--- src/rtl/see_cone_monitor.sv ---
// Drives an exhaustive stimulus sweep into a golden and a fault-injected cone,
// compares their outputs once per vector and records the mismatch statistics.
module see_cone_monitor #(
  parameter int VEC_W  = 9,
  parameter int SETTLE = 2,
  parameter int ERR_W  = 16
) (
  input  logic             clk,
  input  logic             rst_n,
  input  logic             start,
  input  logic             abort,
  input  logic             golden_i,
  input  logic             faulty_i,
  output logic [VEC_W-1:0] vec_o,
  output logic             busy,
  output logic             done,
  output logic [ERR_W-1:0] err_cnt,
  output logic             first_err_vld,
  output logic [VEC_W-1:0] first_err_vec
);

  typedef enum logic [1:0] {
    IDLE   = 2'd0,
    SETTLE_ST = 2'd1,
    SAMPLE = 2'd2,
    DONE   = 2'd3
  } state_t;

  localparam logic [3:0] SETTLE_LD = 4'(SETTLE - 1);

  state_t           state_q, state_d;
  logic [VEC_W-1:0] vec_q, vec_d;
  logic [3:0]       cnt_q, cnt_d;
  logic [ERR_W-1:0] err_q, err_d;
  logic             fvld_q, fvld_d;
  logic [VEC_W-1:0] fvec_q, fvec_d;

  always_ff @(posedge clk or negedge rst_n) begin
    if (!rst_n) begin
      state_q <= IDLE;
      vec_q   <= '0;
      cnt_q   <= '0;
      err_q   <= '0;
      fvld_q  <= 1'b0;
      fvec_q  <= '0;
    end else begin
      state_q <= state_d;
      vec_q   <= vec_d;
      cnt_q   <= cnt_d;
      err_q   <= err_d;
      fvld_q  <= fvld_d;
      fvec_q  <= fvec_d;
    end
  end

  always_comb begin
    state_d = state_q;
    vec_d   = vec_q;
    cnt_d   = cnt_q;
    err_d   = err_q;
    fvld_d  = fvld_q;
    fvec_d  = fvec_q;
    unique case (state_q)
      IDLE: begin
        if (start) begin
          vec_d   = '0;
          err_d   = '0;
          fvld_d  = 1'b0;
          fvec_d  = '0;
          cnt_d   = SETTLE_LD;
          state_d = SETTLE_ST;
        end
      end
      SETTLE_ST: begin
        if (abort) begin
          state_d = IDLE;
        end else if (cnt_q == 4'd0) begin
          state_d = SAMPLE;
        end else begin
          cnt_d = cnt_q - 4'd1;
        end
      end
      SAMPLE: begin
        // abort wins: this cycle's comparison is dropped and results hold
        if (abort) begin
          state_d = IDLE;
        end else begin
          if (golden_i != faulty_i) begin
            if (err_q != '1) err_d = err_q + ERR_W'(1);
            if (!fvld_q) begin
              fvld_d = 1'b1;
              fvec_d = vec_q;
            end
          end
          if (vec_q == '1) begin
            state_d = DONE;
          end else begin
            vec_d   = vec_q + VEC_W'(1);
            cnt_d   = SETTLE_LD;
            state_d = SETTLE_ST;
          end
        end
      end
      DONE: state_d = IDLE;
      default: state_d = IDLE;
    endcase
  end

  assign vec_o         = vec_q;
  assign busy          = (state_q == SETTLE_ST) || (state_q == SAMPLE);
  assign done          = (state_q == DONE);
  assign err_cnt       = err_q;
  assign first_err_vld = fvld_q;
  assign first_err_vec = fvec_q;

endmodule

--- config.mk ---
export PLATFORM = asap7
export DESIGN_NAME = see_cone_monitor
export DESIGN_NICKNAME = d
export VERILOG_FILES = /design/src/rtl/see_cone_monitor.sv
export SDC_FILE = /design/constraint.sdc
export NUM_CORES = 1
export LEC_CHECK = 0
export BUFFER_PORTS_ARGS = -buffer_cell BUFx3_ASAP7_75t_R
export CORE_MARGIN = 1.5
export CORE_UTILIZATION = 40
export CORNER = BC
export CTS_BUF_LIST = BUFx4_ASAP7_75t_R BUFx8_ASAP7_75t_R BUFx16f_ASAP7_75t_R
export CTS_CLUSTER_SIZE = 12
export DETAILED_ROUTE_END_ITERATION = 6
export PLACE_DENSITY = 0.62
export SLEW_MARGIN = 20
export SYNTH_ARGS = -nofsm -noshare
export SYNTH_HDL_FRONTEND = slang
export SYNTH_SLANG_ARGS = --single-unit
export TNS_END_PERCENT = 5
--- constraint.sdc ---
# times in ps, capacitances in fF
create_clock -name clk -period 280 [get_ports clk]
set_input_delay 42 -clock clk [delete_from_list [all_inputs] [get_ports clk]]
set_output_delay 42 -clock clk [all_outputs]
set_load 2 [all_outputs]
==> reports/metrics.cfg, run 1 <==
[floorplanning]
ios=43
core_sq_um=81.8
core.rowCount=33
start_util=0.417
die-area_sq_um=150
die_w_um=12.2
die_y_um=12.2

[finish]
area_growth_syn_to_layout_pct=22.0
final_net_count=326
antennaDiodeCount=0
final_cell_mix=44 x BUFx3, 41 x INVx1, 41 x DFFASRHQNx1, 41 x TIEHIx1, 14 x AO21x1
finish.instance_area_sq_um=41.7
drive_gt1_frac=0.296
layout_commonest_cell=BUFx3

[worst_setup_path]
path_max_fanout=9
worst-path-buf-inv=2
startpoint=state_q[1]
path_cells=INVx1, NAND2x1, NAND2x1, BUFx3
required_ps=238
slowest_stage=DFFASRHQNx1
rrSetupSlack_ps=45
path_common_cell=NAND2x1
cp-start-kind=flip-flop
max_stage_delay_ps=69
path_class=reg -> out
cp_top_family=flip-flops
worstPathArrival_ps=207
end_kind=output pin
reg2reg_from=state_q[1]

[drt]
drtPass1Iterations=3
via_count=2469
postRouteAntennaNets=0
drc_errors=0
vias_per_cell=6.38
wl_per_cell_um=1.75
m4_length_um=36
drt-m2-wl_um=280
routed-wl-m3_um=331
wirelength_um=677
drt_iter0_markers=32

[power_and_ir_drop]
ir_drop_uv=4230
pwr_density_cell_mw_per_mm2=12700
p_leak_nw=20.2

[timing]
rsz0062_at_grt=no
fmax_mhz=4020
worst_slew_pin_slew_ps=97.1
clock-skew-final_ps=3.13
setup_tns_ps=0
fin_crit_sh=0.888
worst_hold_slack_ps=6.88
setup_viol=0
slew_viol_final=0
slew_headroom=0.696
period_needed_ps=249
timing.final.hold_violations=0

[yosys]
yosysTopAreaCell=DFFASRHQNx1
ys_seq_area_frac=0.455
synthCells=239
synth_ff_type=DFFASRHQNx1
yosysWarnings=1
synth_top_area_share=0.455
synth_area_leaders=DFFASRHQNx1 46%, OAI22x1 5.6%, INVx1 5.3%
synth_cell_types=34
syn_area_sq_um=34.1
ys_ff_latch=41
synth_area_per_cell_sq_um=0.143
async_flop_share=1.00

[placement]
place_area_sq_um=40.9
dp_hpwl_um=515
io_buffer_count=42
place_congestion=0.528

[clock_network]
cts_made_buffers=5
htreeDepth=2
cts_num_sinks=41
postCtsSetupBuffers=0
clk_pin_slew_ps=20
cts_max_path_buffers=2
cts_root_buf=BUFx4
insertion_delay_ps=43
holdBufCountCts=0
cts_resized=0
cts_tree=built

[run_status]
status=finished, final reports clean

[grt]
grt_usage=0.0566
grt_max_degree=42
grt_pass1_vias=2247
grt_pass1_wl_um=1110
gr-total-overflow=0

[flow_run]
cap_viol_max_count=0

[worst_hold_path]
hp-class=in -> async

==> per-stage QoR <==
step                      setup slack (ps)  instances   util  power [mW]
after floorplan                       67.2        279      -       0.363
after global placement                51.0        379  0.500       0.401
after detailed placement              49.0        379  0.500       0.401
after CTS                             31.9        387  0.509       0.533
after global routing                  25.9        387  0.509       0.550
final                                 31.4        387  0.509       0.529
==> Yosys cell counts (2+ instances only) <==
cell type and instances:
AND4x1 4, NOR3x1 2, OAI22x1 13, NOR2x1 7, AND2x2 7, NAND2x1 12, AO21x1 14, BUFx2 7
OA211x2 3, BUFx3 3, OA31x2 2, OA21x2 9, OR4x2 5, OR2x2 7, XNOR2x2 2, INVx1 41
AND3x1 7, OR4x1 7, AND5x1 2, AO32x1 5, AO31x2 2, AOI21x1 9, DFFASRHQNx1 41, OAI21x1 9
OR3x1 9, OR2x4 2
==> registers in the layout (all words and copies together), names as in the netlist <==
| signal | flops |
|---|---|
| err_cnt | 16 |
| vec_o | 9 |
| first_err_vec | 9 |
| state_q | 2 |
| cnt_q | 4 |
| first_err_vld | 1 |
==> cell families after synthesis <==
family	share of synthesized area
compound gates	0.238
xor+xnor	0.0141
buf+inv	0.0751
flops	0.455
other cells	0.00128
simple gates	0.216
==> layer usage <==
layer | global-route usage | vias up | part of all wire
M1 | - | 946 | -
M2 | 0.133 | 1381 | 0.41
M3 | 0.111 | 105 | 0.49
M4 | 0.0154 | 37 | 0.053
M5 | 0.0162 | 0 | 0.040
M6 | 0 | 0 | 0
M7 | 0 | - | 0
==> report_power, final <==
part | switching (mW) | internal [mW] | leakage [nW] | total [mW]
Clock | 0.0826 | 0.0501 | 0.576 | 0.133
Combinational | 0.128 | 0.0879 | 15.5 | 0.216
Sequential | 0.0298 | 0.151 | 4.13 | 0.180
==> final cells by class <==
cell class | count | area, sq um
clock inverter | 3 | 0.262
inverter | 41 | 1.79
multi-input combinational | 146 | 16.0
sequential | 41 | 15.5
tie | 41 | 1.79
clock buffer | 5 | 0.510
timing repair buffer | 44 | 3.85
fill | 473 | 40.1
tap | 66 | 1.92
==> path summary, 6_finish.rpt <==
kind,end,depth (start not counted)
max,busy,4
min,first_err_vec[5],1
max reg2reg,vec_o[4],5
min reg2reg,first_err_vec[6],1
max in group asynchronous,err_cnt[9],1
min in group clk,state_q[1],3
Power figures use the tool's default switching activity.
==> inputs of run 2 (changes only) <==
- GPL_TIMING_DRIVEN: not set -> 0
- PLACE_DENSITY: 0.62 -> not set
==> reports/metrics.cfg, run 2 (synthesis results as in run 1) <==
[run_status]
status=finished, final reports clean  ; unchanged

[grt]
gr-total-overflow=0  ; unchanged
grt_pass1_wl_um=1130  ; was 1110 um
grt_pass1_vias=2330  ; was 2,247
grt_usage=0.0578  ; was 0.0566
grt_max_degree=42  ; unchanged

[placement]
place_congestion=0.513  ; was 0.528
place_area_sq_um=41.5  ; was 40.9 sq um
dp_hpwl_um=515  ; about the same
io_buffer_count=42  ; unchanged
dp.cells=387  ; was 379

[clock_network]
cts_made_buffers=5  ; unchanged
clk_pin_slew_ps=19  ; was 20 ps
cts_resized=0  ; unchanged
holdBufCountCts=0  ; unchanged
cts_max_path_buffers=2  ; unchanged
cts_tree=built  ; unchanged
cts_num_sinks=41  ; unchanged
insertion_delay_ps=43  ; about the same
cts_root_buf=BUFx4  ; unchanged
htreeDepth=2  ; unchanged
postCtsSetupBuffers=0  ; unchanged

[worst_setup_path]
path_max_fanout=9  ; unchanged
required_ps=238  ; about the same
path_class=reg -> out  ; unchanged
end_kind=output pin  ; unchanged
cp-start-kind=flip-flop  ; unchanged
worstPathArrival_ps=187  ; was 207 ps

[drt]
drtPass1Iterations=4  ; was 3
via_count=2587  ; was 2,469
wirelength_um=694  ; was 677 um
postRouteAntennaNets=0  ; unchanged
vias_per_cell=6.55  ; was 6.38
drc_errors=0  ; unchanged
wl_per_cell_um=1.76  ; was 1.75 um
drt_iter0_markers=48  ; was 32

[timing]
worst_slew_pin_slew_ps=97.9  ; was 97.1 ps
slew_viol_final=0  ; unchanged
rsz0062_at_grt=no  ; unchanged
timing.final.hold_violations=0  ; unchanged
period_needed_ps=229  ; was 249 ps
clock-skew-final_ps=3.36  ; was 3.13 ps
worst_hold_slack_ps=7.05  ; was 6.88 ps
slew_headroom=0.694  ; was 0.696
fin_crit_sh=0.818  ; was 0.888
setup_viol=0  ; unchanged
fmax_mhz=4370  ; was 4020 MHz
setup_tns_ps=0  ; unchanged

[power_and_ir_drop]
power.total_mw=0.531  ; was 0.529 mW
p_leak_nw=20.8  ; was 20.2 nW
ir_drop_uv=3530  ; was 4230 uV
pwr_density_cell_mw_per_mm2=12600  ; was 12,700 mW/mm^2

[finish]
final_cell_mix=45 x BUFx3, 41 x INVx1, 41 x DFFASRHQNx1, 41 x TIEHIx1, 14 x AO21x1  ; was 44 x BUFx3, 41 x INVx1, 41 x DFFASRHQNx1, 41 x TIEHIx1, 14 x AO21x1
drive_gt1_frac=0.313  ; was 0.296
fin_cells=395  ; was 387
area_growth_syn_to_layout_pct=23.6  ; was 22.0%
layout_commonest_cell=BUFx3  ; unchanged
fillers=481  ; was 473
antennaDiodeCount=0  ; unchanged
largest_reg_flops=16  ; unchanged
finish.instance_area_sq_um=42.2  ; was 41.7 sq um
final_net_count=334  ; was 326

[worst_hold_path]
hp-class=in -> async  ; unchanged

[floorplanning]
core_sq_um=81.8  ; unchanged
die-area_sq_um=150  ; unchanged
core.rowCount=33  ; unchanged
start_util=0.417  ; unchanged
ios=43  ; unchanged
die_w_um=12.2  ; unchanged
die_y_um=12.2  ; unchanged

[flow_run]
cap_viol_max_count=0  ; unchanged

==> run 2: layer usage <==
layer | track usage | wire [um] | share of wire
M7 | 0 | 0 | 0
M6 | 0 | 0 | 0
M5 | 0.0192 | 27 | 0.039
M4 | 0.0141 | 57 | 0.082
M3 | 0.112 | 340 | 0.49
M2 | 0.137 | 269 | 0.39
==> run 2: layout make-up <==
| class | count | area, sq um | share of cell area |
|---|---|---|---|
| timing repair buffer | 42 | 3.67 | 0.0870 |
| buffer | 10 | 0.773 | 0.0183 |
| inverter | 41 | 1.79 | 0.0425 |
| sequential | 41 | 15.5 | 0.368 |
| multi-input combinational | 146 | 16.0 | 0.379 |
| clock inverter | 3 | 0.204 | 0.00484 |
| clock buffer | 5 | 0.510 | 0.0121 |
| tie | 41 | 1.79 | 0.0425 |
| tap | 66 | 1.92 | 0.0456 |
==> run 2: critical path, cell delays in order, from the launching register on <==
cell	delay (ps)
DFFASRHQNx1	40
BUFx3	22
INVx1	19
NAND2x1	26
NAND2x1	18
BUFx3	16
==> run 2: where the power goes <==
| part | switching (mW) | internal (mW) | leakage [nW] |
|---|---|---|---|
| Combinational | 0.143 | 0.0939 | 16.1 |
| Sequential | 0.0175 | 0.151 | 4.13 |
| Clock | 0.0776 | 0.0479 | 0.511 |
==> run 2: worst paths after layout <==
check | startpoint | to | slack [ps] | cells after the start
worst max-delay path | state_q[1] | busy | 51 | 5
worst min-delay path | rst_n | first_err_vec[5] | 7 | 1
worst max register to register | err_cnt[0] | err_cnt[15] | 54 | 6
worst min register to register | first_err_vec[6] | first_err_vec[6] | 39 | 1
max in group asynchronous | rst_n | err_cnt[5] | 247 | 1
min in group clk | abort | state_q[1] | 15 | 3
==> run 2: per-stage QoR <==
step / worst slack (ps) / util
finish: 51.1 / 0.516
global route: 41.2 / 0.516
CTS: 49.1 / 0.516
detailed placement: 58.3 / 0.507
global placement: 58.6 / 0.507
floorplan: 67.2 / -
==> inputs of run 3 (changes only) <==
- clock period: 280 -> 210 ps (I/O delays scaled with it)
==> reports/metrics.cfg, run 3 (synthesis results as in run 1) <==
[run_status]
status=finished, violations left  ; was finished, final reports clean
violations=hold timing, setup timing

[clock_network]
cts_tree=built  ; unchanged
insertion_delay_ps=42  ; was 43 ps
holdBufCountCts=0  ; unchanged
cts_root_buf=BUFx4  ; unchanged
htreeDepth=2  ; unchanged
clk_pin_slew_ps=18  ; was 19 ps
cts_made_buffers=5  ; unchanged
cts_num_sinks=41  ; unchanged
cts_max_path_buffers=2  ; unchanged

[drt]
wl_per_cell_um=1.77  ; was 1.76 um
topRoutingLayerUsed=M5  ; unchanged
drc_errors=0  ; unchanged
postRouteAntennaNets=0  ; unchanged
drt-m2-wl_um=283  ; was 269 um
vias_per_cell=6.39  ; was 6.55
m4_length_um=49  ; was 57 um
wirelength_um=703  ; was 694 um
drt_iter0_markers=111  ; was 48
via_count=2544  ; was 2,587
routed-wl-m3_um=341  ; was 340 um
drtPass1Iterations=2  ; was 4

[timing]
slew_headroom=0.684  ; was 0.694
slew_viol_final=0  ; unchanged
setup_slack_ps=-0.0251  ; was 51.1 ps
worst_slew_pin_slew_ps=101  ; was 97.9 ps
worst_hold_slack_ps=-1.41  ; was 7.05 ps
fin_crit_sh=1.00
fmax_mhz=4760
rsz0062_at_grt=yes  ; was no
period_needed_ps=210
timing.final.hold_violations=4  ; was 0
clock-skew-final_ps=2.41  ; was 3.36 ps
setup_viol=1  ; was 0

[finish]
layout_commonest_cell=BUFx3  ; unchanged
area_growth_syn_to_layout_pct=25.0  ; was 23.6%
fillers=489  ; was 481
multi_input_area_sq_um=16.1  ; was 16.0 sq um
seqCellArea_sq_um=15.5  ; unchanged
utilization=0.522  ; was 0.516
fin_cells=398  ; was 395
drive_gt1_frac=0.334  ; was 0.313
final_cell_mix=48 x BUFx3, 41 x DFFASRHQNx1, 41 x TIEHIx1  ; was 45 x BUFx3, 41 x INVx1, 41 x DFFASRHQNx1, 41 x TIEHIx1, 14 x AO21x1
final_net_count=337  ; was 334
finish.instance_area_sq_um=42.7  ; was 42.2 sq um
largest_reg_flops=16  ; unchanged
antennaDiodeCount=0  ; unchanged

[worst_setup_path]
cp-start-kind=flip-flop  ; unchanged
reg2reg_from=vec_o[1]  ; was err_cnt[0]
required_ps=248  ; was 238 ps
path_max_fanout=10  ; was 9
path_class=reg -> reg  ; was reg -> out
end_kind=flip-flop  ; was output pin
rrSetupSlack_ps=-0.03  ; was 54 ps
r2r_end=vec_o[3]  ; was err_cnt[15]
reg2reg_depth=6  ; unchanged
startpoint=vec_o[1]  ; was state_q[1]
worstPathArrival_ps=248  ; was 187 ps

[floorplanning]
die_w_um=12.2  ; unchanged
start_util=0.417  ; unchanged
core.rowCount=33  ; unchanged
die_y_um=12.2  ; unchanged
core_sq_um=81.8  ; unchanged
ios=43  ; unchanged
die-area_sq_um=150  ; unchanged

[placement]
dp_hpwl_um=522  ; was 515 um
place_area_sq_um=41.5  ; unchanged
io_buffer_count=42  ; unchanged
place_congestion=0.524  ; was 0.513
dp.cells=387  ; unchanged

[flow_run]
cap_viol_max_count=0  ; unchanged

[power_and_ir_drop]
power.total_mw=0.724  ; was 0.531 mW
p_leak_nw=21.5  ; was 20.8 nW
pwr_density_cell_mw_per_mm2=17000  ; was 12,600 mW/mm^2
ir_drop_uv=5490  ; was 3530 uV

[grt]
grt_pass1_wl_um=1140  ; was 1130 um
grt_usage=0.0586  ; was 0.0578
grt_pass1_vias=2348  ; was 2,330
grt_max_degree=42  ; unchanged
gr-total-overflow=0  ; unchanged

[worst_hold_path]
hp-class=in -> async  ; unchanged

==> run 3: cell type report <==
class / count / area share
clock buffer: 6 / 0.0143
buffer: 9 / 0.0178
multi-input combinational: 146 / 0.377
tie: 41 / 0.0420
inverter: 41 / 0.0424
sequential: 41 / 0.364
tap: 66 / 0.0451
clock inverter: 2 / 0.00273
timing repair buffer: 46 / 0.0943
==> run 3: how the worst max path moves through the flow <==
stage	cells after the start	end
finish	6	vec_o[3]
global route	7	vec_o[3]
CTS	6	err_cnt[15]
detailed placement	6	err_cnt[15]
global placement	6	err_cnt[15]
floorplan	6	err_cnt[15]
==> run 3: worst max-delay path, stage by stage, from the launching register on <==
cell         delay [ps]
DFFASRHQNx1          60
OR4x2                44
NOR3x1               18
AO21x1               22
BUFx3                24
OAI21x1               8
OA211x2              27
==> run 3: per-layer routing <==
layer / vias up / track usage
M6: 0 / 0
M4: 32 / 0.0162
M3: 135 / 0.117
M7: - / 0
M2: 1409 / 0.135
M1: 968 / -
M5: 0 / 0.0178
==> run 3: stage by stage <==
step / setup slack, ps / setup TNS, ps / hold slack, ps
2_1_floorplan: -2.41 / -3.33 / 14.6
6_report: -0.0251 / -0.0251 / -1.41
3_5_place_dp: -14.4 / -59.9 / 38.9
3_3_place_gp: -13.3 / -54.8 / 38.7
4_1_cts: -6.94 / -17.6 / 1.63
5_1_grt: -6.80 / -27.2 / 0.816
==> run 3: power breakdown <==
part           switching [mW]  leakage, nW  internal [mW]
combinational           0.196         16.9          0.134
clock                  0.0975        0.522         0.0715
sequential             0.0237         4.13          0.201
==> run 3: what timing repair did <==
action,CTS,global route
setup endpoints to repair,13,18
cloned,0,0
pin swaps,5,5
setup buffers,4,0
resized for setup,4,4
endpoints found under the hold margin,0,0
